[src/rtl/reg_file_pkg.sv]
// Shared defaults and helpers for the scoreboarded GPR file.
// Imported by the interface, the scoreboard and the top level.
package reg_file_pkg;

    localparam int XLEN_DEF  = 32;
    localparam int DEPTH_DEF = 32;

    function automatic int cnt_w(input int depth);
        return $clog2(depth + 1);
    endfunction

endpackage

[src/rtl/reg_file_sb_if.sv]
// Decode/writeback bundle of the GPR file.
// The master side is decode plus writeback; the slave side is the register file.
interface reg_file_sb_if
    import reg_file_pkg::*;
#(
    parameter int XLEN  = XLEN_DEF,
    parameter int DEPTH = DEPTH_DEF,
    parameter int NREAD = 2
);

    localparam int AW = $clog2(DEPTH);
    localparam int CW = cnt_w(DEPTH);

    logic [NREAD*AW-1:0]   raddr;
    logic [NREAD*XLEN-1:0] rdata;
    logic [NREAD-1:0]      rbusy;
    logic                  iss_valid;
    logic [AW-1:0]         iss_rd;
    logic                  iss_stall;
    logic                  we;
    logic [AW-1:0]         waddr;
    logic [XLEN-1:0]       wdata;
    logic [CW-1:0]         busy_cnt;

    modport master (
        output raddr, iss_valid, iss_rd, we, waddr, wdata,
        input  rdata, rbusy, iss_stall, busy_cnt
    );

    modport slave (
        input  raddr, iss_valid, iss_rd, we, waddr, wdata,
        output rdata, rbusy, iss_stall, busy_cnt
    );

endinterface

[src/rtl/reg_scoreboard.sv]
// Per-register busy bits with a running popcount.
// Issue marks a destination busy, writeback clears it; issue wins on a collision.
module reg_scoreboard
    import reg_file_pkg::*;
#(
    parameter int DEPTH    = DEPTH_DEF,
    parameter int ZERO_REG = 1,
    localparam int AW      = $clog2(DEPTH),
    localparam int CW      = cnt_w(DEPTH)
) (
    input  logic             clk,
    input  logic             rst_n,
    input  logic             iss_valid,
    input  logic [AW-1:0]    iss_rd,
    input  logic             we,
    input  logic [AW-1:0]    waddr,
    output logic [DEPTH-1:0] busy,
    output logic             iss_stall,
    output logic [CW-1:0]    busy_cnt
);

    logic [DEPTH-1:0] busy_q;
    logic [CW-1:0]    cnt_q;
    logic             rd_zero;
    logic             byp;
    logic             set;
    logic             set_new;
    logic             clr_old;

    assign rd_zero   = (ZERO_REG != 0) && (iss_rd == '0);
    assign byp       = we && (waddr == iss_rd);
    assign iss_stall = iss_valid & busy_q[iss_rd] & ~byp & ~rd_zero;
    assign set       = iss_valid & ~iss_stall & ~rd_zero;

    // A same-register set+clear leaves the bit set, so neither side moves the count.
    assign set_new = set & ~busy_q[iss_rd];
    assign clr_old = we & busy_q[waddr] & ~(set & (iss_rd == waddr));

    always_ff @(posedge clk or negedge rst_n) begin
        if (!rst_n) begin
            busy_q <= '0;
            cnt_q  <= '0;
        end else begin
            for (int i = 0; i < DEPTH; i++) begin
                if (set && iss_rd == AW'(i))
                    busy_q[i] <= 1'b1;
                else if (we && waddr == AW'(i))
                    busy_q[i] <= 1'b0;
            end
            cnt_q <= cnt_q + CW'(set_new) - CW'(clr_old);
        end
    end

    assign busy     = busy_q;
    assign busy_cnt = cnt_q;

endmodule

[src/rtl/reg_file_sb.sv]
// Multi-read-port GPR file with write-first bypass and busy scoreboard.
// Reads are combinational; writes and scoreboard updates land on the rising edge.
module reg_file_sb
    import reg_file_pkg::*;
#(
    parameter int XLEN     = XLEN_DEF,
    parameter int DEPTH    = DEPTH_DEF,
    parameter int NREAD    = 2,
    parameter int ZERO_REG = 1
) (
    input logic          clk,
    input logic          rst_n,
    reg_file_sb_if.slave bus
);

    localparam int AW = $clog2(DEPTH);

    logic [XLEN-1:0]  mem [DEPTH];
    logic [DEPTH-1:0] busy;
    logic             wr_zero;

    assign wr_zero = (ZERO_REG != 0) && (bus.waddr == '0);

    always_ff @(posedge clk or negedge rst_n) begin
        if (!rst_n) begin
            for (int i = 0; i < DEPTH; i++)
                mem[i] <= '0;
        end else if (bus.we && !wr_zero) begin
            mem[bus.waddr] <= bus.wdata;
        end
    end

    reg_scoreboard #(
        .DEPTH    (DEPTH),
        .ZERO_REG (ZERO_REG)
    ) u_sb (
        .clk       (clk),
        .rst_n     (rst_n),
        .iss_valid (bus.iss_valid),
        .iss_rd    (bus.iss_rd),
        .we        (bus.we),
        .waddr     (bus.waddr),
        .busy      (busy),
        .iss_stall (bus.iss_stall),
        .busy_cnt  (bus.busy_cnt)
    );

    for (genvar i = 0; i < NREAD; i++) begin : g_rd
        logic [AW-1:0] ra;
        logic          hit;
        logic          rz;

        assign ra  = bus.raddr[i*AW +: AW];
        assign hit = bus.we && (bus.waddr == ra);
        assign rz  = (ZERO_REG != 0) && (ra == '0);

        assign bus.rdata[i*XLEN +: XLEN] = rz  ? '0 :
                                           hit ? bus.wdata : mem[ra];
        assign bus.rbusy[i] = busy[ra] & ~hit & ~rz;
    end

endmodule

[src/flat_wrapper.sv]
// flat-port wrapper written by rule: the top's interface ports become plain ports
module reg_file_sb_flat import reg_file_pkg::*;
#(
    parameter int XLEN     = XLEN_DEF,
    parameter int DEPTH    = DEPTH_DEF,
    parameter int NREAD    = 2,
    parameter int ZERO_REG = 1
)
  (clk, rst_n, bus_raddr, bus_iss_valid, bus_iss_rd, bus_we, bus_waddr, bus_wdata, bus_rdata, bus_rbusy, bus_iss_stall, bus_busy_cnt);
  reg_file_sb_if #(.XLEN(XLEN), .DEPTH(DEPTH), .NREAD(NREAD)) bus_i ();
  input logic clk;
  input logic rst_n;
  input wire logic [$bits(bus_i.raddr)-1:0] bus_raddr;
  input wire logic [$bits(bus_i.iss_valid)-1:0] bus_iss_valid;
  input wire logic [$bits(bus_i.iss_rd)-1:0] bus_iss_rd;
  input wire logic [$bits(bus_i.we)-1:0] bus_we;
  input wire logic [$bits(bus_i.waddr)-1:0] bus_waddr;
  input wire logic [$bits(bus_i.wdata)-1:0] bus_wdata;
  output wire logic [$bits(bus_i.rdata)-1:0] bus_rdata;
  output wire logic [$bits(bus_i.rbusy)-1:0] bus_rbusy;
  output wire logic [$bits(bus_i.iss_stall)-1:0] bus_iss_stall;
  output wire logic [$bits(bus_i.busy_cnt)-1:0] bus_busy_cnt;
  assign bus_i.raddr = bus_raddr;
  assign bus_i.iss_valid = bus_iss_valid;
  assign bus_i.iss_rd = bus_iss_rd;
  assign bus_i.we = bus_we;
  assign bus_i.waddr = bus_waddr;
  assign bus_i.wdata = bus_wdata;
  assign bus_rdata = bus_i.rdata;
  assign bus_rbusy = bus_i.rbusy;
  assign bus_iss_stall = bus_i.iss_stall;
  assign bus_busy_cnt = bus_i.busy_cnt;
  reg_file_sb #(.XLEN(XLEN), .DEPTH(DEPTH), .NREAD(NREAD), .ZERO_REG(ZERO_REG)) u_core (.clk(clk), .rst_n(rst_n), .bus(bus_i));
endmodule
[config.mk]
export PLATFORM = ihp-sg13g2
export DESIGN_NAME = reg_file_sb_flat
export DESIGN_NICKNAME = d
export VERILOG_FILES = /design/src/rtl/reg_file_pkg.sv /design/src/rtl/reg_file_sb_if.sv /design/src/rtl/reg_scoreboard.sv /design/src/rtl/reg_file_sb.sv /design/src/flat_wrapper.sv
export SDC_FILE = /design/constraint.sdc
export NUM_CORES = 2
export LEC_CHECK = 0
export ABC_AREA = 1
export CAP_MARGIN = 20
export CORE_UTILIZATION = 68
export CTS_CLUSTER_DIAMETER = 50
export DETAILED_ROUTE_END_ITERATION = 7
export DONT_BUFFER_PORTS = 1
export GPL_ROUTABILITY_DRIVEN = 0
export HOLD_SLACK_MARGIN = 0.05
export PLACE_DENSITY = 0.88
export SYNTH_ARGS = -nofsm -noshare
export SYNTH_HDL_FRONTEND = slang
export SYNTH_SLANG_ARGS = --single-unit
[constraint.sdc]
create_clock -name clk -period 2.83 [get_ports clk]
set_input_delay 0 -clock clk [delete_from_list [all_inputs] [get_ports clk]]
set_output_delay 0 -clock clk [all_outputs]
set_load 0.1 [all_outputs]
# After elaboration in Yosys (flattened, before gate mapping)
# Index checks and enable logic that the tools add are counted.
[op_classes]
addsub = 2
order_cmp = 8
n_eq_ne = 66
muxes = 85
bitwise = 25
reduce_logical = 106
[ops]
columns = ["cell", "n"]
rows = [
  ["bitwise mux 1024 bit", 1],
  ["binary-select mux 32 bit (select 5 bit)", 2],
  ["2-to-1 mux 32 bit", 9],
  ["demux 32 bit (select 5 bit)", 1],
  ["== test 5 bit, second input constant", 32],
  ["== test 5 x 4 -> 1 bit, second input constant", 16],
  ["logical AND 1 bit", 69],
  ["2-to-1 mux 1 bit", 68],
  ["nonzero test 2 bit", 32],
  ["== test 5 x 3 -> 1 bit, second input constant", 8],
  ["less-than comparator 5 x 6 -> 1 bit, second input constant", 4],
  ["binary-select mux 1 bit (select 5 bit)", 4],
  ["== test 5 x 2 -> 1 bit, second input constant", 4],
  ["== test 5 bit", 4],
  ["zero test 5 bit", 4],
  [">= comparator 6 bit, second input constant", 3],
  ["inverter 5 -> 6 bit", 3],
  ["AND 1 bit", 13],
  ["== test 5 x 1 -> 1 bit, second input constant", 2],
  ["inverter 1 bit", 9],
  ["adder 6 x 1 -> 6 bit", 1],
  ["less-than comparator 6 x 1 -> 1 bit, second input constant", 1],
  ["subtractor 6 x 1 -> 6 bit", 1],
  ["zero test 1 bit", 1],
]
[totals]
register_bits = 1062
inputBits = 56
out_inout_bits = 73

# Longest topological paths before layout
[depth]
depth_word = 12
ltp_mapped = 22
ltp_nobuf = 20

# Cells and area by module
# A second synthesis with hierarchy kept.
[unflattened]
hier_cells = 9190
hier_area_um2 = 121439.0
[modules_own_cells]
columns = ["module", "n_inst", "cells_each", "area_per_inst_um2", "seq_area_each_um2"]
rows = [
  ["reg_file_sb", 1, 8820, 116678.7, 48596.9],
  ["reg_scoreboard", 1, 370, 4760.3, 1812.6],
]

# Worst setup path before layout
# No wires, ideal clock.
[synth_path]
path_type = "input to output"
start = "input bus_raddr[4]"
end = "output bus_rdata[10]"
t_arrival_ns = 1.619
required_ns = 2.830
slack_ns = 1.211
path_stages = 11
path_buffers = 4
cell_sequence = "buf_1 -> inv_1 -> buf_2 -> nand2_1 -> o21ai_1 -> a221oi_1 -> and4_1 -> nand2_1 -> buf_1 -> buf_1 -> o21ai_1"
[synth_between]
elab_chain_cells = 6
word_cells_on_any_way = 9
classes_between = "1 x eq/ne; 5 x mux; 1 x bitwise; 2 x reduce/logical"
[synth_lines]
columns = ["item", "line", "text"]
rows = [
  ["start, declared", "flat_wrapper.sv:13", "input wire logic [$bits(bus_i.raddr)-1:0] bus_raddr;"],
  ["inverter 5 -> 6 bit (not written as such)", "reg_file_sb.sv:58", "hit ? bus.wdata : mem[ra];"],
  ["binary-select mux 32 bit (select 5 bit)", "reg_file_sb.sv:58", ""],
  ["2-to-1 mux 32 bit (not written as such) (2 in a row)", "reg_file_sb.sv:58", ""],
  ["2-to-1 mux 32 bit", "reg_file_sb.sv:58", ""],
  ["2-to-1 mux 32 bit (*)", "reg_file_sb.sv:57", "assign bus.rdata[i*XLEN +: XLEN] = rz ? '0 :"],
  ["end, declared", "flat_wrapper.sv:19", "output wire logic [$bits(bus_i.rdata)-1:0] bus_rdata;"],
]
# Every way passes the cells marked *; elsewhere a longest branch is shown, timed or not. The select of a mux whose other input is x is not followed.

# Worst setup path in the final report
[layout_path]
start = "input bus_iss_rd[0]"
end = "register u_core.u_sb.busy_q[4] (netlist: u_core.u_sb.busy[4])"
[layout_between]
elab_chain_cells = 10
word_cells_on_any_way = 17
classes_between = "2 x eq/ne; 3 x mux; 8 x bitwise; 4 x reduce/logical"
[layout_lines]
columns = ["item", "line", "text"]
rows = [
  ["start, declared", "flat_wrapper.sv:15", "input wire logic [$bits(bus_i.iss_rd)-1:0] bus_iss_rd;"],
  ["binary-select mux 1 bit (select 5 bit) / == test 5 bit (equally long branches)", "reg_scoreboard.sv:32, reg_scoreboard.sv:31", ""],
  ["2-to-1 mux 1 bit (not written as such) / logical AND 1 bit (equally long branches)", "reg_scoreboard.sv:32, reg_scoreboard.sv:31", ""],
  ["AND 1 bit / inverter 1 bit (equally long branches)", "reg_scoreboard.sv:32", "assign iss_stall = iss_valid & busy_q[iss_rd] & ~byp & ~rd_zero;"],
  ["AND 1 bit (2 in a row)", "reg_scoreboard.sv:32", ""],
  ["inverter 1 bit", "reg_scoreboard.sv:33", "assign set = iss_valid & ~iss_stall & ~rd_zero;"],
  ["AND 1 bit (2 in a row)", "reg_scoreboard.sv:33", ""],
  ["logical AND 1 bit (*)", "reg_scoreboard.sv:45", "if (set && iss_rd == AW'(i))"],
  ["2-to-1 mux 1 bit / nonzero test 2 bit (equally long branches)", "n/a", ""],
  ["end signal, assigned", "reg_scoreboard.sv:41", "busy_q <= '0;"],
  ["end signal, assigned by index", "reg_scoreboard.sv:46", "busy_q[i] <= 1'b1;"],
  ["end signal, assigned by index", "reg_scoreboard.sv:48", "busy_q[i] <= 1'b0;"],
  ["end, declared", "reg_scoreboard.sv:22", "logic [DEPTH-1:0] busy_q;"],
]
# Marked as above.
# A chain may end at the register's enable or synchronous reset.

==> parameters.txt <==
Parameter                              Value

Setup path
  Req. time, crit path ... 3120 ps
  Critical path's slowest cell ... sg13g2_dlygate4sd3_1
  Critical path buffer and inverter count ... 5
  Data arrival time of the critical path ... 3040 ps
  Most frequent cell on the critical path ... sg13g2_nor2_1
  Worst-path cell chain ... dlygate4sd2_1, nor2_2, dlygate4sd3_1, buf_1, nand2_1, nand2_1, nor2_1, nor2_1, nor2_1, nand3_1, nand2_2, a21o_1, nand2_1, nor2_1, dlygate4sd3_1, nand3_1, dlygate4sd3_1, o21ai_1
  Endpoint class of the critical path ... flip-flop
  Largest fanout on the critical path ... 8
  Type of origin of the critical path ... input port
  Setup CP Type ... in -> reg
  Slowest cell delay on critical path ... 510 ps
  Cell family with most CP delay ... buffers and inverters

Route
  DRC marker count from the first detailed-route iteration ... 8701
  Routed wire per std cell ... 39.0 um
  Number of design rule violations left after detail routing ... 0
  First-pass iteration count of the detailed router ... 6
  Remaining antenna violation count after routing ... 0
  Avg Vias per Cell ... 7.93
  Detailed Route WL ... 322 mm
  Via count ... 65600

Floorplanning
  Die span in x ... 430 um
  Height of the die ... 430 um
  Area of the placeable core ... 155000 um2
  Tapcells ... 0
  # rows ... 104
  Initial Utilization ... 68.5%
  I/O pin total ... 129
  Area of the die ... 185000 um2

Clock tree
  Clock buffer depth ... 4
  TritonCTS clock tree ... built
  Setup fix buffers added after clock tree synthesis ... 0
  Root cell of the clock tree ... sg13g2_buf_16
  H-tree levels ... 5
  Num Clock Sinks ... 1029
  Clock latency reported for the late side of the worst-skew pair ... 410 ps
  TritonCTS buffer count ... 202
  Clock transition at the registers of the reported paths ... 20 ps

Global routing
  Pin count of the biggest net entering global routing ... 355
  Global-route wire length before repair ... 467 mm
  Grt total ovfl ... 0
  Global routing usage summed across all routing layers ... 21.7%
  Antenna violations before repair ... 9
  Number of global-route vias before repair ... 58600

Final layout
  Number of fillers in the final layout ... 5764
  Area growth, synth to finish ... 13.4%
  Area of the multi-input gates ... 45900 um2
  Share of layout cells above drive strength 1 ... 5.52%
  Core Util, Final ... 77.6%
  Flip-flop and latch area ... 50400 um2
  Final layout net count ... 8247

Outcome
  Failing checks ... fanout limit
  Outcome ... finished, violations left

STA
  Pins over their fanout limit ... 1
  Layout Skew ... 5.99 ps
  Setup repair after global routing missed its margin ... false
  Post-Route Setup TNS ... 0 ps
  Final Hold Fails ... 0
  Max-slew violations ... 0
  Portion of the clock cycle consumed by the worst path in the final layout ... 97.3%
  Fmax ... 363 MHz
  Slew of the pin with the lowest slew margin ... 976 ps
  Min cycle time layout ... 2750 ps
  Final setup margin ... 76.9 ps
  Final setup violating endpoints ... 0
  Worst slew margin ... 61.1%

Synth
  Synth Net Count ... 7694
  Unique masters post-synth ... 36
  Mux share of post-synthesis cell area ... 0.0684%
  Area fraction in and, or, nand and nor cells after synthesis ... 14.4%
  Post-Syn Instances ... 7638
  Yosys warns ... 1
  Area of the mapped netlist ... 106000 um2
  Average size of a mapped cell ... 13.9 um2
  Xor and xnor fraction of the mapped netlist area ... 0.150%
  Largest family of logic cells by synthesized area ... compound AO/OA/AOI/OAI gates
  Number of synthesized register bits ... 1029
  Fraction of the mapped netlist area in compound gates ... 28.6%
  Register area share after synthesis ... 47.5%

Place
  Port Buffers ... 0
  Pre-CTS WS ... 474 ps
  DP Wirelength ... 225 mm

Hold path
  HP Class ... in -> reg

Power and ir drop
  Worst ir drop on vdd ... 0.0176 V
  Leakage power of the design ... 3190 nW
  Power per unit of standard cell area ... 397 nW/um2

Run
  Maxcap violations ... 0
[routing by layer]
| metal | vias to the layer above | global-route usage [%] | wire length (um) |
|---|---|---|---|
| Metal5 | - | 0.748 | 7080 |
| Metal1 | 28000 | - | - |
| Metal3 | 6991 | 34.8 | 141000 |
| Metal4 | 626 | 5.42 | 53500 |
| Metal2 | 30000 | 47.4 | 121000 |
[synth_stat cells, drive strengths merged]
| library cell | count | area share [%] |
|---|---|---|
| inv | 609 | 3.2 |
| mux2 | 4 | 0.068 |
| and3 | 2 | 0.024 |
| nand3 | 264 | 2.3 |
| xnor2 | 7 | 0.096 |
| a22oi | 313 | 3.2 |
| a21o | 163 | 2.0 |
| o21ai | 1910 | 16 |
| a21oi | 822 | 7.0 |
| and4 | 1 | 0.014 |
| nand4 | 48 | 0.49 |
| nor4 | 20 | 0.21 |
| and2 | 1 | 0.0085 |
| nand2 | 1393 | 9.6 |
| buf | 822 | 6.1 |
| nand3b | 35 | 0.42 |
| nand2b | 41 | 0.35 |
| nor2b | 15 | 0.13 |
| dfrbpq | 1029 | 47 |
| nor2 | 95 | 0.66 |
| a221oi | 4 | 0.055 |
| nor3 | 27 | 0.24 |
| or2 | 9 | 0.077 |
| xor2 | 4 | 0.055 |
[final timing paths]
kind                                 startpoint             endpoint  slack, ps  cells after the start
max                               bus_iss_rd[0]  u_core.u_sb.busy[4]         80                     18
min                                      bus_we      u_core.mem[734]        140                      4
max reg2reg                u_core.u_sb.busy[29]  u_core.u_sb.busy[4]        430                     14
min reg2reg                      u_core.mem[49]       u_core.mem[49]        290                      2
max in group asynchronous                 rst_n      u_core.mem[531]       1560                      6
min in group asynchronous                 rst_n      u_core.mem[797]        350                      3
[kinds of logic (layout without fill, tap and decap cells)]
kind of cell,after synthesis,in the layout
mux,4,4
buf+inv,1431,2065
compound gates,3212,3212
xor+xnor,11,11
flops,1029,1029
simple gates,1951,1951
other cells,0,2
[worst register-to-register path, stage by stage, from the launching register on]
cell and delay [ps]:
sg13g2_dfrbpq_1 210, sg13g2_nand3_1 60, sg13g2_nand2_1 80, sg13g2_nor2_1 130, sg13g2_nor2b_1 60, sg13g2_nor2b_1 70, sg13g2_nand3_1 110, sg13g2_nand2_2 90
sg13g2_a21o_1 110, sg13g2_nand2_1 110, sg13g2_nor2_1 160, sg13g2_dlygate4sd3_1 510, sg13g2_nand3_1 100, sg13g2_dlygate4sd3_1 410, sg13g2_o21ai_1 40
[stage by stage]
stage	hold WS [ps]	total power, mW	area (um2)	instances
after floorplan	97.0	28.6	106000	7638
after CTS	51.4	47.3	120000	8272
after detailed placement	111	30.5	109000	7932
final	145	47.8	120000	8274
after global routing	71.5	48.8	120000	8272
after global placement	107	30.2	109000	7930
[cell type report]
| class | count | area share [%] |
|---|---|---|
| clock inverters | 57 | 0.324 |
| diodes | 2 | 0.00904 |
| flip-flops and latches | 1029 | 41.9 |
| repair buffers | 1171 | 8.49 |
| inverters | 609 | 2.81 |
| clock buffers | 228 | 8.36 |
| multi-input cells | 5178 | 38.1 |
[cells in the final DEF (no fill, tap or decap), drive strengths merged]
master	count
xnor2	7
buf	1344
dlygate4sd3	54
nand2	1393
mux2	4
a21oi	822
nand3b	35
nand3	264
and2	1
dlygate4sd2	1
xor2	4
nand2b	41
nor3	27
a21o	163
and4	1
or2	9
inv	666
nor2b	15
antennanp	2
a22oi	313
nand4	48
nor4	20
a221oi	4
nor2	95
o21ai	1910
and3	2
dfrbpq	1029
[state kept, by name, indices dropped and copies added, names as in the netlist]
name	flops
u_core.u_sb.busy	31
u_core.mem	992
u_core.u_sb.busy_cnt	6
[report_power, final]
part	internal, mW	switching (mW)
combinational	2.07	4.13
clock	11.5	5.29
sequential	23.4	1.50
[timing repair]
item	4_1_cts	5_1_grt
hold buffers	55	0
endpoints found under the setup margin	0	23
resized for setup	0	5
endpoints found under the hold margin	500	0
No activity file was read; power rests on OpenSTA's default activity.
